===== config.mk =====
export PLATFORM = ihp-sg13g2
export DESIGN_NAME = cfifo_cpu_arbiter
export DESIGN_NICKNAME = d
export VERILOG_FILES = /design/src/rtl/cfifo_cpu_arbiter_pkg.sv /design/src/rtl/cfifo_rr_pick.sv /design/src/rtl/cfifo_cpu_arbiter.sv
export SDC_FILE = /design/constraint.sdc
export NUM_CORES = 1
export LEC_CHECK = 0
export BUFFER_PORTS_ARGS = -buffer_cell sg13g2_buf_4
export CORE_ASPECT_RATIO = 1.2
export CORE_UTILIZATION = 44
export CTS_BUF_LIST = sg13g2_buf_2
export DETAILED_ROUTE_END_ITERATION = 12
export GPL_TIMING_DRIVEN = 1
export PLACE_DENSITY = 0.85
export REMOVE_ABC_BUFFERS = 1
export SETUP_SLACK_MARGIN = 0.1
export SLEW_MARGIN = 20
export SYNTH_ARGS = -nofsm -noshare
export SYNTH_HDL_FRONTEND = slang
export SYNTH_SLANG_ARGS = --single-unit

===== constraint.sdc =====
create_clock -name clk -period 1.4 [get_ports clk]
set_clock_uncertainty 0.2 [all_clocks]
set_input_delay 0.14 -clock clk [delete_from_list [all_inputs] [get_ports clk]]
set_output_delay 0.14 -clock clk [all_outputs]
set_load 0.01 [all_outputs]

===== src/rtl/cfifo_cpu_arbiter_pkg.sv =====
// Shared types for the FIFO CPU-port arbiter: FSM states, owner encoding,
// and the FIFO CPU address field layout (send/ctrl/cmd/addr).
package cfifo_cpu_arbiter_pkg;

  typedef enum logic [2:0] {
    ST_IDLE   = 3'd0,
    ST_ISSUE  = 3'd1,
    ST_WAIT   = 3'd2,
    ST_DONE   = 3'd3,
    ST_LOCKED = 3'd4
  } arb_state_e;

  typedef enum logic {
    OWN_A = 1'b0,
    OWN_B = 1'b1
  } owner_e;

  // FIFO CPU address encoding; the arbiter passes it through untouched.
  localparam int unsigned SEND_BIT = 12;
  localparam int unsigned CTRL_BIT = 11;
  localparam int unsigned CMD_MSB  = 10;
  localparam int unsigned CMD_LSB  = 9;
  localparam int unsigned ADDR_MSB = 8;

  // The requester that is not the current owner.
  function automatic owner_e other_owner(input owner_e o);
    return (o == OWN_A) ? OWN_B : OWN_A;
  endfunction

endpackage


===== src/rtl/cfifo_rr_pick.sv =====
// 2-way round-robin selector.
//   req_a/req_b : pending requests
//   ptr         : preferred requester when both are pending
//   grant_a/b   : one-hot (or zero) winner, combinational
module cfifo_rr_pick
  import cfifo_cpu_arbiter_pkg::*;
(
  input  logic   req_a,
  input  logic   req_b,
  input  owner_e ptr,
  output logic   grant_a,
  output logic   grant_b
);

  always_comb begin
    grant_a = 1'b0;
    grant_b = 1'b0;
    if (req_a && req_b) begin
      grant_a = (ptr == OWN_A);
      grant_b = (ptr == OWN_B);
    end else begin
      grant_a = req_a;
      grant_b = req_b;
    end
  end

endmodule


===== src/rtl/cfifo_cpu_arbiter.sv =====
// Shares the FIFO controller CPU port between the host bridge (A) and the
// packet processor (B). Single-beat accesses, round-robin with optional lock
// and a lock-hold timeout.
//   clk, reset (async, active-low)
//   a_*/b_*         : requester side (req/lock/wen/addr/din in; gnt/ack/dout out)
//   fifo_cpu_*      : controller CPU port
//   busy            : arbiter not idle
//   lock_timeout_err: sticky, set when a lock is force-released
module cfifo_cpu_arbiter
  import cfifo_cpu_arbiter_pkg::*;
#(
  parameter int unsigned ADDR_WIDTH   = 64,
  parameter int unsigned DATA_WIDTH   = 64,
  parameter int unsigned RD_LATENCY   = 1,
  parameter int unsigned LOCK_TIMEOUT = 255,
  parameter int unsigned TO_WIDTH     = 8
) (
  input  logic                  clk,
  input  logic                  reset,
  input  logic                  a_req,
  input  logic                  a_lock,
  input  logic                  a_wen,
  input  logic [ADDR_WIDTH-1:0] a_addr,
  input  logic [DATA_WIDTH-1:0] a_din,
  output logic                  a_gnt,
  output logic                  a_ack,
  output logic [DATA_WIDTH-1:0] a_dout,
  input  logic                  b_req,
  input  logic                  b_lock,
  input  logic                  b_wen,
  input  logic [ADDR_WIDTH-1:0] b_addr,
  input  logic [DATA_WIDTH-1:0] b_din,
  output logic                  b_gnt,
  output logic                  b_ack,
  output logic [DATA_WIDTH-1:0] b_dout,
  output logic [ADDR_WIDTH-1:0] fifo_cpu_addr,
  output logic [DATA_WIDTH-1:0] fifo_cpu_din,
  output logic                  fifo_cpu_wen,
  input  logic [DATA_WIDTH-1:0] fifo_cpu_dout,
  output logic                  busy,
  output logic                  lock_timeout_err
);

  localparam int unsigned LAT_W = $clog2(RD_LATENCY + 1);

  arb_state_e            state_q, state_d;
  owner_e                owner_q, owner_d;
  owner_e                ptr_q, ptr_d;
  logic [LAT_W-1:0]      lat_q, lat_d;
  logic [TO_WIDTH-1:0]   to_q, to_d;
  logic                  err_d;
  logic                  capture;
  logic                  pick_a, pick_b;
  logic                  cur_req, cur_lock;
  logic                  nxt_wen;
  logic [ADDR_WIDTH-1:0] nxt_addr, addr_d;
  logic [DATA_WIDTH-1:0] nxt_din, din_d;
  logic                  wen_d, a_gnt_d, b_gnt_d, a_ack_d, b_ack_d;

  cfifo_rr_pick u_pick (
    .req_a   (a_req),
    .req_b   (b_req),
    .ptr     (ptr_q),
    .grant_a (pick_a),
    .grant_b (pick_b)
  );

  // Current owner's hold signals, and the next owner's access payload.
  assign cur_req  = (owner_q == OWN_B) ? b_req  : a_req;
  assign cur_lock = (owner_q == OWN_B) ? b_lock : a_lock;
  assign nxt_wen  = (owner_d == OWN_B) ? b_wen  : a_wen;
  assign nxt_addr = (owner_d == OWN_B) ? b_addr : a_addr;
  assign nxt_din  = (owner_d == OWN_B) ? b_din  : a_din;

  // Next-state and next-output decode.
  always_comb begin
    state_d = state_q;
    owner_d = owner_q;
    ptr_d   = ptr_q;
    lat_d   = lat_q;
    to_d    = to_q;
    err_d   = lock_timeout_err;
    capture = 1'b0;
    addr_d  = '0;
    din_d   = '0;
    wen_d   = 1'b0;
    a_gnt_d = 1'b0;
    b_gnt_d = 1'b0;
    a_ack_d = 1'b0;
    b_ack_d = 1'b0;

    case (state_q)
      ST_IDLE: begin
        if (pick_a || pick_b) begin
          owner_d = pick_b ? OWN_B : OWN_A;
          state_d = ST_ISSUE;
        end
      end
      ST_ISSUE: begin
        // fifo_cpu_wen holds the latched direction of the access in flight.
        to_d = '0;
        if (fifo_cpu_wen) begin
          state_d = ST_DONE;
        end else begin
          state_d = ST_WAIT;
          lat_d   = LAT_W'(1);
        end
      end
      ST_WAIT: begin
        if (lat_q == LAT_W'(RD_LATENCY)) begin
          capture = 1'b1;
          state_d = ST_DONE;
        end else begin
          lat_d = lat_q + LAT_W'(1);
        end
      end
      ST_DONE: begin
        if (cur_lock) begin
          state_d = ST_LOCKED;
          to_d    = '0;
        end else begin
          state_d = ST_IDLE;
          ptr_d   = other_owner(owner_q);
        end
      end
      ST_LOCKED: begin
        if (cur_req) begin
          state_d = ST_ISSUE;
          to_d    = '0;
        end else if (!cur_lock) begin
          state_d = ST_IDLE;
          ptr_d   = other_owner(owner_q);
          to_d    = '0;
        end else if ((to_q + TO_WIDTH'(1)) == TO_WIDTH'(LOCK_TIMEOUT)) begin
          state_d = ST_IDLE;
          ptr_d   = other_owner(owner_q);
          err_d   = 1'b1;
          to_d    = '0;
        end else begin
          to_d = to_q + TO_WIDTH'(1);
        end
      end
      default: state_d = ST_IDLE;
    endcase

    // Bus drive: payload on entry to ISSUE, held through WAIT, zero otherwise.
    if (state_d == ST_ISSUE) begin
      addr_d = nxt_addr;
      din_d  = nxt_din;
      wen_d  = nxt_wen;
    end else if (state_d == ST_WAIT) begin
      addr_d = fifo_cpu_addr;
      din_d  = fifo_cpu_din;
    end

    a_gnt_d = (state_d != ST_IDLE) && (owner_d == OWN_A);
    b_gnt_d = (state_d != ST_IDLE) && (owner_d == OWN_B);
    a_ack_d = (state_d == ST_DONE) && (owner_d == OWN_A);
    b_ack_d = (state_d == ST_DONE) && (owner_d == OWN_B);
  end

  // State and registered outputs.
  always_ff @(posedge clk or negedge reset) begin
    if (!reset) begin
      state_q          <= ST_IDLE;
      owner_q          <= OWN_A;
      ptr_q            <= OWN_A;
      lat_q            <= '0;
      to_q             <= '0;
      lock_timeout_err <= 1'b0;
      fifo_cpu_addr    <= '0;
      fifo_cpu_din     <= '0;
      fifo_cpu_wen     <= 1'b0;
      a_gnt            <= 1'b0;
      b_gnt            <= 1'b0;
      a_ack            <= 1'b0;
      b_ack            <= 1'b0;
      a_dout           <= '0;
      b_dout           <= '0;
      busy             <= 1'b0;
    end else begin
      state_q          <= state_d;
      owner_q          <= owner_d;
      ptr_q            <= ptr_d;
      lat_q            <= lat_d;
      to_q             <= to_d;
      lock_timeout_err <= err_d;
      fifo_cpu_addr    <= addr_d;
      fifo_cpu_din     <= din_d;
      fifo_cpu_wen     <= wen_d;
      a_gnt            <= a_gnt_d;
      b_gnt            <= b_gnt_d;
      a_ack            <= a_ack_d;
      b_ack            <= b_ack_d;
      busy             <= (state_d != ST_IDLE);
      if (capture && (owner_q == OWN_A)) a_dout <= fifo_cpu_dout;
      if (capture && (owner_q == OWN_B)) b_dout <= fifo_cpu_dout;
    end
  end

endmodule

# Word-level counts from Yosys, hierarchy flattened
# Cells that the tools add are included.
[classes] n_reduce_logical=17 n_mux=38 add_sub_neg=2 n_bitwise=4 n_eq_ne=14
[op_table] cell="64-bit two-way mux" n=5
[op_table] cell="8-bit two-way mux" n=4
[op_table] cell="8-bit case mux with 3 select lines" n=1
[op_table] cell="1-bit two-way mux" n=19
[op_table] cell="3-bit two-way mux" n=6
[op_table] cell="3-bit case mux with 5 select lines" n=1
[op_table] cell="3-bit by 2-bit == test with 1-bit output (second input constant)" n=4
[op_table] cell="2-bit != test (second input constant)" n=5
[op_table] cell="8-bit by 1-bit adder with 8-bit output (second input constant)" n=1
[op_table] cell="8-bit == test (second input constant)" n=1
[op_table] cell="4-bit AND reduction" n=2
[op_table] cell="1-bit logical AND" n=7
[op_table] cell="3-bit by 1-bit == test with 1-bit output (second input constant)" n=2
[op_table] cell="3-bit nonzero test" n=2
[op_table] cell="1-bit inverter" n=4
[op_table] cell="1-bit case mux with 2 select lines" n=2
[op_table] cell="2-bit AND reduction" n=2
[op_table] cell="2-bit nonzero test" n=2
[op_table] cell="3-bit == test (second input constant)" n=1
[op_table] cell="3-bit logical NOT" n=1
[op_table] cell="3-bit != test (second input constant)" n=1
[op_table] cell="1-bit adder (second input constant)" n=1
[op_table] cell="1-bit logical OR" n=1
[totals] elab_cells=91 output_inout_bits=263 in_bits=328 register_bits=277

# Longest topological paths before layout
# Gate-level depths: netlist (run 1).
[depth] word_depth=9 ltp_mapped=9 ltp_nobuf=5

# Cells and area by module
# A second synthesis (run 1) with hierarchy kept.
[hier_totals] hier_cells=954 area_unflattened_um2=22968.4
[by_module_without_submodules] module="cfifo_cpu_arbiter" n_inst=1 cells_per_inst=950 area_per_inst_um2=22935.7
[by_module_without_submodules] module="cfifo_rr_pick" n_inst=1 cells_per_inst=4 area_per_inst_um2=32.7

# Worst setup path after synthesis (run 1)
# OpenSTA, ideal clock, no wires.
[synth_timing] path_kind="reg2reg" startpoint="register state_q[0]" endpoint="register to_q[6]" synth_period_minus_slack_ns=1.372 path_slack_ns=0.028 setup_ns=0.127 path_stages_with_launch=9 arrival_ns=1.045 n_path_buf=3 cell_sequence="dfrbpq_1 -> buf_16 -> nor2_2 -> nand4_1 -> buf_4 -> nor3_2 -> buf_8 -> nand4_1 -> o21ai_1"
[synth_between] elab_chain_len=3
[synth_lines] element="from (decl)" line_no="cfifo_cpu_arbiter.sv:46" text="arb_state_e state_q, state_d;"
[synth_lines] element="from (signal assigned)" line_no="cfifo_cpu_arbiter.sv:182" text="state_q <= state_d;"
[synth_lines] element="3-bit by 2-bit == test with 1-bit output (tied with other cells)" line_no="cfifo_cpu_arbiter.sv:92" text="case (state_q)"
[synth_lines] element="2-bit != test (no source line) / 3-bit nonzero test (equally long branches)"
[synth_lines] element="2-bit AND reduction (no source line)"
[synth_lines] element="to (signal assigned)" line_no="cfifo_cpu_arbiter.sv:186" text="to_q <= to_d;"
[synth_lines] element="to (decl)" line_no="cfifo_cpu_arbiter.sv:50" text="logic [TO_WIDTH-1:0] to_q, to_d;"
# Parallel ways exist; a longest one is shown, timed or not.
# A chain may end at the register's enable or synchronous reset.

# Final worst setup path (run 1)
[layout_timing] startpoint="register owner_q" endpoint="register to_q[6]"
[layout_between] elab_chain_len=4
[layout_lines] element="from (decl)" line_no="cfifo_cpu_arbiter.sv:47" text="owner_e owner_q, owner_d;"
[layout_lines] element="from (signal assigned)" line_no="cfifo_cpu_arbiter.sv:183" text="owner_q <= owner_d;"
[layout_lines] element="1-bit two-way mux" line_no="cfifo_cpu_arbiter.sv:70" text="assign cur_lock = (owner_q == OWN_B) ? b_lock : a_lock;"
[layout_lines] element="8-bit two-way mux" line_no="cfifo_cpu_arbiter.sv:130" text="end else if (!cur_lock) begin"
[layout_lines] element="8-bit two-way mux" line_no="cfifo_cpu_arbiter.sv:127" text="if (cur_req) begin"
[layout_lines] element="8-bit case mux with 3 select lines" line_no="cfifo_cpu_arbiter.sv:92"
# Parallel ways exist; a longest one is shown, timed or not.

==> results.toml, run 1 <==
[run_status]
run_status = "complete, but fails checks"
violations = "fanout limit, setup timing"

[timing]
min_period_ns = 1.64
layout_worst_path_cycle_share_pct = 117
final_hold_viol_count = 0
rsz0062_at_grt = "yes"
whs_ns = 0.0199
slew_violations = 0
fin_setup_tns_ns = -16.52
clock.fmax_mhz = 609
drv_fanout = 1
tightest_slew_ns = 0.306
setup_ws_ns = -0.241
max-slew-margin-rel_pct = 87.8
finalSetupViolations = 264

[cts]
clk_latency_ns = 0.51
htreeDepth = 4
numClockSinks = 277
path_clk_slew_ns = 0.08
cts_tree = "done"
cts_buffers = 77
cts_buffer_depth = 3
clockRootBuffer = "buf_2"

[placed_design]
gp_congestion = 0.641
place_area_mm2 = 0.0308
io_buffers = 590
dpl.hpwl_um = 51200
dp_cells = 1664

[cells_and_area]
stdcell_area_mm2 = 0.0419
area_growth_syn_to_layout_pct = 102
utilization_pct = 90.5
mostFrequentLayoutCell = "buf_4"
num-fill-cells = 780
layout-drive-gt1-share_pct = 46.8
fin_nets = 2521
multiInputGateArea_mm2 = 0.00719
seqCellArea_mm2 = 0.0136
final_cells = 2219
mostFrequentLayoutCells = "buf_4 (595), dlygate4sd3_1 (404), dfrbpq_1 (260)"

[worst_setup_path]
startpoint_type = "register"
cp_max_fo = 5
crit_arrival_ns = 1.80
criticalPathCategory = "register to register"
endpoint_kind = "register"
critPathSlowestCell = "nor3_2"
crit_required_ns = 1.56
crit_buf_inv = 3
crit_family = "simple AND/OR/NAND/NOR gates"
slowest_delay_ns = 0.24
path_cells = "buf_8 -> buf_8 -> nand2b_1 -> nand4_1 -> nor3_2 -> buf_2 -> nand4_1 -> o21ai_1"

[logic_synthesis]
syn_inst = 963
synth_seq_cells = 277
syn_area_per_cell_um2 = 21.6
synth_flop_cell = "dfrbpq_1"
ys_types = 28
ys.warnings.count = 1
yosysSeqAreaShare_pct = 65.3
synth_area_leaders = "dfrbpq_1 (65%), mux2_1 (11%), nand2_1 (9.4%), a22oi_1 (6.8%), buf_2 (1.4%)"
synth_top_cell_area_share_pct = 65.3
synth_area_mm2 = 0.0208
synth_top_area_cell = "dfrbpq_1"

[floorplan]
die-area_mm2 = 0.0637
dieHeight_um = 273
fp.dieW_um = 233
taps = 0
core_mm2 = 0.0463
rows = 62
initial_core_util_pct = 44.8
ioPinCount = 591

[drt]
wl_metal4_um = 15200
vias_per_cell = 7.04
wl_metal2_um = 50800
postRouteAntennaNets = 0
firstDrtPassIters = 5
drtIter0Drc = 2000
wl_per_cell_um = 50.1
drt_wl_total_um = 111000
wl_metal3_um = 44600
drc = 0
vias = 15626

[grt]
grt_max_degree = 17
grt_pass1_vias = 14049
track_usage_pct = 18.9
grt_pass1_wl_um = 131000
gr-total-overflow = 0
antenna_found_initial = 1

[job]
maxCapViolCount = 0

[power]
p_per_area_mw_per_mm2 = 992
ir_drop_mv = 18.2
p_leak_nw = 959

[worst_hold_path]
hold_class = "primary input to register"
-- cells in the mapped netlist (all sizes together), types with 5 or more instances --
library cell,count
a21oi,12
nor2,5
nand2,269
o21ai,10
nor2b,9
nand3b,5
dfrbpq,277
mux2,131
inv,13
nand3,6
a22oi,130
and2,6
buf,67
-- state kept, by name, summed over array words and instances, names as in the netlist, 3 cells and up --
name / flops
a_dout: 64
b_dout: 64
fifo_cpu_addr: 64
fifo_cpu_din: 64
to_q: 8
state_q: 3
-- routing by layer --
layer	global-route usage, %	part of all wire (%)	up-vias
Metal1	-	-	6061
Metal2	47.8	46	7792
Metal3	27.7	40	1710
Metal4	2.49	14	63
Metal5	0.0490	0.59	-
-- layout make-up --
class                      count  area share (%)
sequential                   277            32.4
antenna                        1          0.0130
inverter                      13           0.169
clock buffer                  81            1.75
timing repair buffer        1218            48.2
multi-input combinational    606            17.2
clock inverter                23           0.299
-- final timing paths --
path	cells after the start	slack, ns	startpoint	to
min reg2reg	2	0.10	fifo_cpu_addr[20]$_DFFE_PN0P_	fifo_cpu_addr[20]$_DFFE_PN0P_
max reg2reg	8	-0.24	owner_q$_DFF_PN0_	to_q[6]$_DFFE_PN0P_
max in group asynchronous	4	0.30	reset	a_dout[42]$_DFFE_PN0P_
max	8	-0.24	owner_q$_DFF_PN0_	to_q[6]$_DFFE_PN0P_
min in group asynchronous	3	0.09	reset	b_dout[5]$_DFFE_PN0P_
min	4	0.02	a_din[59]	fifo_cpu_din[59]$_DFFE_PN0P_
-- stage by stage --
| stage | total power, mW | setup WS [ns] |
|---|---|---|
| after floorplan | 21.5 | -3.45 |
| after global placement | 29.7 | -0.107 |
| after detailed placement | 30.1 | -0.168 |
| after CTS | 36.8 | -0.00606 |
| after global routing | 42.4 | -0.297 |
| final | 41.6 | -0.241 |
-- what timing repair did --
action / 4_1_cts / 5_1_grt
setup buffers: 29 / 17
hold buffers: 327 / 77
setup endpoints to repair: 271 / 285
hold endpoints to repair: 351 / 94
gates resized for setup: 252 / 171
pin swaps: 28 / 133
-- report_power, final --
group / switching [mW] / internal (mW) / total [mW]
logic: 8.33 / 11.3 / 19.6
clock network: 2.56 / 1.20 / 3.76
registers: 2.33 / 15.9 / 18.3
total: 13.2 / 28.4 / 41.6
-- logic make-up after synthesis --
family                 synth area share, %
buffers and inverters                 3.45
and+or+nand+nor                       11.7
muxes                                 11.4
DFF                                   65.3
AOI/OAI and AO/OA                     8.06
-- tightest hold or removal path, cell delays in order --
cell           delay (ns)
dlygate4sd3_1        0.36
buf_4                0.09
a22oi_1              0.05
nand2_1              0.04
Power figures use the tool's default switching activity.
==> inputs of run 2 (changes only) <==
--- a/config.mk
+++ b/config.mk
@@ -7,11 +7,11 @@
 export LEC_CHECK = 0
 export BUFFER_PORTS_ARGS = -buffer_cell sg13g2_buf_4
 export CORE_ASPECT_RATIO = 1.2
-export CORE_UTILIZATION = 44
+export CORE_UTILIZATION = 45
 export CTS_BUF_LIST = sg13g2_buf_2
 export DETAILED_ROUTE_END_ITERATION = 12
 export GPL_TIMING_DRIVEN = 1
-export PLACE_DENSITY = 0.85
+export PLACE_DENSITY = 0.84
 export REMOVE_ABC_BUFFERS = 1
 export SETUP_SLACK_MARGIN = 0.1
 export SLEW_MARGIN = 20
==> constraint.sdc (replaced) <==
create_clock -name clk -period 2.03 [get_ports clk]
set_clock_uncertainty 0.2 [all_clocks]
set_input_delay 0.203 -clock clk [delete_from_list [all_inputs] [get_ports clk]]
set_output_delay 0.203 -clock clk [all_outputs]
set_load 0.01 [all_outputs]
==> run 2 against run 1 <==
Compared with the run above: the run ends with fanout limit unresolved; critical endpoint is now fifo_cpu_addr[50]$_DFFE_PN0P_; combinational power down 52%; global-route usage shrank 2.1 points; via count decreased by 14%; setup slack gained 0.29 ns; design area is 13% lower; first-iteration DRC count is 34% lower; critical path depth up 1; count of clock-buffer cells in the layout unchanged.
==> results.toml, run 2 (synthesized netlist as in run 1, its figures left out) <==
[grt]
gr-usage-metal3_pct = 25.2
grt_max_degree = 17
grt.busiest_layer = "Metal2"
track_usage_pct = 16.8
grt_pass1_vias = 13323
metal2_usage_pct = 41.6
grt_pass1_wl_um = 116000
use_metal4_pct = 2.32
gr-total-overflow = 0
antenna_found_initial = 0

[drt]
vias_per_cell = 6.44
drt_wl_total_um = 85400
firstDrtPassIters = 7
postRouteAntennaNets = 0
drc = 0
wl_per_cell_um = 41.1
vias = 13370
drtIter0Drc = 1323

[worst_hold_path]
hold_class = "primary input to register"
hp-start = "fifo_cpu_dout[14]"

[timing]
max-slew-margin-rel_pct = 87.0
finalSetupViolations = 0
final_hold_viol_count = 0
slew_violations = 0
min_period_ns = 1.98
setup_ws_ns = 0.0489
clock.fmax_mhz = 505
layout_worst_path_cycle_share_pct = 97.6
fin_setup_tns_ns = 0
tightest_slew_ns = 0.326
drv_fanout = 1

[power]
p_sw_share_pct = 29.4
power.total_mw = 24.0
power_switching_mw = 7.06
power.internal_mw = 17.0
power.share.clock_pct = 9.6
p_per_area_mw_per_mm2 = 662
pwr-share-comb_pct = 39.4
p_seq_share_pct = 51.0
ir_drop_mv = 9.74
p_leak_nw = 1020

[worst_setup_path]
startpoint_type = "register"
crit_arrival_ns = 2.11
crit_start = "state_q[1]$_DFF_PN0_"
criticalPathCategory = "register to register"
cp_max_fo = 8
reg2reg_from = "state_q[1]$_DFF_PN0_"
crit_required_ns = 2.16
endpoint_kind = "register"

[floorplan]
core_mm2 = 0.0452
initial_core_util_pct = 46.0
fp.dieW_um = 231
rows = 61
ioPinCount = 591
die-area_mm2 = 0.0625
taps = 0
dieHeight_um = 270

[cells_and_area]
utilization_pct = 80.4
num-fill-cells = 1321
mostFrequentLayoutCell = "buf_4"
stdcell_area_mm2 = 0.0363
area_growth_syn_to_layout_pct = 74.7
multiInputGateArea_mm2 = 0.00650
diodes = 0
layout-drive-gt1-share_pct = 34.7
fin_nets = 2380
mostFrequentLayoutCells = "buf_4 (597), dlygate4sd3_1 (332), dfrbpq_1 (273)"
seqCellArea_mm2 = 0.0136

[placed_design]
gp_congestion = 0.653
place_area_mm2 = 0.0299
io_buffers = 590
preCtsSetupSlack_ns = 0.344
dpl.hpwl_um = 49700

[run_status]
run_status = "complete, but fails checks"
violations = "fanout limit"

[cts]
cts_buffer_depth = 3
cts_tree = "done"
htreeDepth = 4
numClockSinks = 277
clockRootBuffer = "buf_2"
cts_buffers = 77
clk_latency_ns = 0.48
path_clk_slew_ns = 0.07

[job]
maxCapViolCount = 0
-- run 2: power groups by stage --
| stage | combinational [mW] | clock (mW) | sequential [mW] |
|---|---|---|---|
| after detailed placement | 7.91 | 0 | 12.1 |
| final | 9.47 | 2.31 | 12.2 |
| after global routing | 9.89 | 2.48 | 12.4 |
| after CTS | 8.74 | 2.14 | 12.0 |
| after global placement | 7.76 | 0 | 12.0 |
| after floorplan | 2.93 | 0 | 12.1 |
-- run 2: final cells by class --
cell class                 instances  share of cell area (%)
timing repair buffer            1077                    42.1
clock buffer                      81                    2.02
sequential                       277                    37.4
multi-input combinational        606                    17.9
clock inverter                    23                   0.365
inverter                          13                   0.195
-- run 2: what timing repair did --
item                                    4_1_cts  5_1_grt
resized for setup                             0       32
hold buffers                                331        1
setup buffers                                 0        2
endpoints found under the hold margin       307        2
endpoints found under the setup margin        0       47
-- run 2: worst max-delay path: stages (launching register included) --
cell and delay, ns:
dfrbpq_2 0.23, nor2_2 0.11, nand3_1 0.13, a21oi_2 0.10, buf_8 0.12, buf_2 0.13, buf_2 0.16, a22oi_1 0.14
dlygate4sd3_1 0.44, nand2_1 0.08
-- run 2: routing by layer --
metal	wire length [µm]	part of all wire (%)	vias to the layer above
Metal1	-	-	5767
Metal2	40300	47	6614
Metal3	36500	43	962
Metal4	8240	9.7	27
Metal5	225	0.26	-
-- run 2: path summary, 6_finish.rpt --
check	endpoint	slack, ns	cells after the start
min in group asynchronous	b_dout[37]$_DFFE_PN0P_	0.22	2
max	fifo_cpu_addr[50]$_DFFE_PN0P_	0.05	9
min reg2reg	lock_timeout_err$_DFFE_PN0P_	0.10	1
min	b_dout[14]$_DFFE_PN0P_	0.09	3
max reg2reg	fifo_cpu_addr[50]$_DFFE_PN0P_	0.05	9
max in group asynchronous	b_dout[28]$_DFFE_PN0P_	0.66	5
-- run 2: metrics by stage --
| step | cells | hold slack [ns] |
|---|---|---|
| 6_report | 2077 | 0.0919 |
| 5_1_grt | 2077 | 0.0193 |
| 4_1_cts | 2074 | 0.0738 |
| 3_5_place_dp | 1639 | 0.0768 |
| 3_3_place_gp | 1639 | 0.0717 |
| 2_1_floorplan | 896 | 0.0753 |
==> inputs of run 3 (changes only) <==
==> constraint.sdc (replaced) <==
create_clock -name clk -period 2.03 [get_ports clk]
set_clock_uncertainty 0.2 [all_clocks]
set_input_delay 0.1015 -clock clk [delete_from_list [all_inputs] [get_ports clk]]
set_output_delay 0.1015 -clock clk [all_outputs]
set_load 0.01 [all_outputs]
==> run 3 against run 2 <==
Compared with the run above: the run still ends with fanout limit unresolved; sequential power about the same; hold slack worse by 0.052 ns; final cell count rose by 11%; count of clock-buffer cells in the layout unchanged; via count rose by 16%; sequential share of layout area shrank 3.5 points; die area is the same; register-to-register slack about the same; highest routed layer unchanged.
==> results.toml, run 3 (synthesized netlist as in run 1, its figures left out) <==
[cells_and_area]
stdcell_area_mm2 = 0.0400
fin_nets = 2611
diodes = 0
area_growth_syn_to_layout_pct = 92.5
mostFrequentLayoutCells = "buf_4 (597), dlygate4sd3_1 (564), dfrbpq_1 (276)"
layout-drive-gt1-share_pct = 30.4
mostFrequentLayoutCell = "buf_4"
num-fill-cells = 990
final_cells = 2308

[drt]
top_layer = "Metal5"
firstDrtPassIters = 7
drc = 0
postRouteAntennaNets = 0
drtIter0Drc = 2140
wl_metal4_um = 14800
vias = 15525
wl_per_cell_um = 45.1
wl_metal2_um = 45900
drt_wl_total_um = 104000
vias_per_cell = 6.73
wl_metal3_um = 42700

[placed_design]
io_buffers = 590
dp_cells = 1637
gp_congestion = 0.647
dpl.hpwl_um = 50600
place_area_mm2 = 0.0299

[cts]
numClockSinks = 277
cts_buffers = 76
path_clk_slew_ns = 0.07
cts_buffer_depth = 3
clk_latency_ns = 0.49
cts_tree = "done"
clockRootBuffer = "buf_2"
htreeDepth = 4

[run_status]
run_status = "complete, but fails checks"
violations = "fanout limit"

[power]
p_leak_nw = 891
ir_drop_mv = 9.64
p_per_area_mw_per_mm2 = 624
power.total_mw = 25.0

[worst_setup_path]
crit_arrival_ns = 2.13
crit_required_ns = 2.19
startpoint_type = "register"
criticalPathCategory = "register to register"
cp_max_fo = 8
endpoint_kind = "register"

[job]
maxCapViolCount = 0

[floorplan]
taps = 0
dieHeight_um = 270
fp.dieW_um = 231
core_mm2 = 0.0452
ioPinCount = 591
initial_core_util_pct = 46.0
die-area_mm2 = 0.0625
rows = 61

[timing]
max-slew-margin-rel_pct = 86.4
layout_worst_path_cycle_share_pct = 97.0
slew_violations = 0
fin_setup_tns_ns = 0
drv_fanout = 1
rsz0062_at_grt = "yes"
min_period_ns = 1.97
clock.fmax_mhz = 508
finalSetupViolations = 0
whs_ns = 0.0404
final_hold_viol_count = 0
tightest_slew_ns = 0.340

[grt]
track_usage_pct = 17.3
grt_pass1_vias = 13392
grt_max_degree = 17
gr-total-overflow = 0
grt_pass1_wl_um = 120000
antenna_found_initial = 0

[worst_hold_path]
hold_class = "primary input to register"
[run 3: cell count changes in the layout (fill, tap and decap cells not counted), sizes merged]
| cell | change |
|---|---|
| inv | -1 |
| dlygate4sd3 | +232 |
[run 3: timing repair]
action,in CTS,in global routing
hold buffers,349,215
hold endpoints to repair,318,179
resized for setup,0,15
setup buffers,0,4
endpoints found under the setup margin,0,53
[run 3: critical path, cell delays in order (launching register included)]
cell,delay [ns]
dfrbpq_1,0.25
nor2_2,0.15
nand3_1,0.13
a21oi_2,0.12
buf_8,0.12
buf_1,0.19
a22oi_1,0.14
dlygate4sd3_1,0.45
nand2_1,0.10
[run 3: where the power goes]
group          switching, mW  internal, mW
Sequential              1.48          11.0
Combinational           4.80          5.24
Clock                   1.65         0.826
[run 3: metal layers]
metal / track usage (%) / up-vias
Metal5: 0.0330 / -
Metal4: 2.47 / 98
Metal2: 42.8 / 7659
Metal1: - / 6238
Metal3: 25.9 / 1530
[run 3: final timing paths]
| check | start | end | slack [ns] | cells past startpoint |
|---|---|---|---|---|
| min in group asynchronous | reset | fifo_cpu_din[52]$_DFFE_PN0P_ | 0.15 | 3 |
| max | state_q[1]$_DFF_PN0_ | fifo_cpu_din[15]$_DFFE_PN0P_ | 0.06 | 8 |
| max reg2reg | state_q[1]$_DFF_PN0_ | fifo_cpu_din[15]$_DFFE_PN0P_ | 0.06 | 8 |
| min reg2reg | fifo_cpu_addr[56]$_DFFE_PN0P_ | fifo_cpu_addr[56]$_DFFE_PN0P_ | 0.10 | 2 |
| max in group asynchronous | reset | fifo_cpu_din[39]$_DFFE_PN0P_ | 0.79 | 5 |
| min | a_din[6] | fifo_cpu_din[6]$_DFFE_PN0P_ | 0.04 | 4 |
[run 3: final cells by class]
cell class,count,area [µm²],share of cell area (%)
inverters,13,70.8,0.177
multi-input cells,606,6500,16.2
clock inverters,22,127,0.317
clock buffers,81,735,1.84
flip-flops and latches,277,13600,33.9
repair buffers,1309,19000,47.5
[run 3: through the flow]
stage | util, % | worst slack (ns)
floorplan | - | -2.82
finish | 88.6 | 0.0607
detailed placement | 66.2 | 0.275
global placement | 66.2 | 0.383
global route | 88.6 | 0.0483
CTS | 80.7 | 0.122
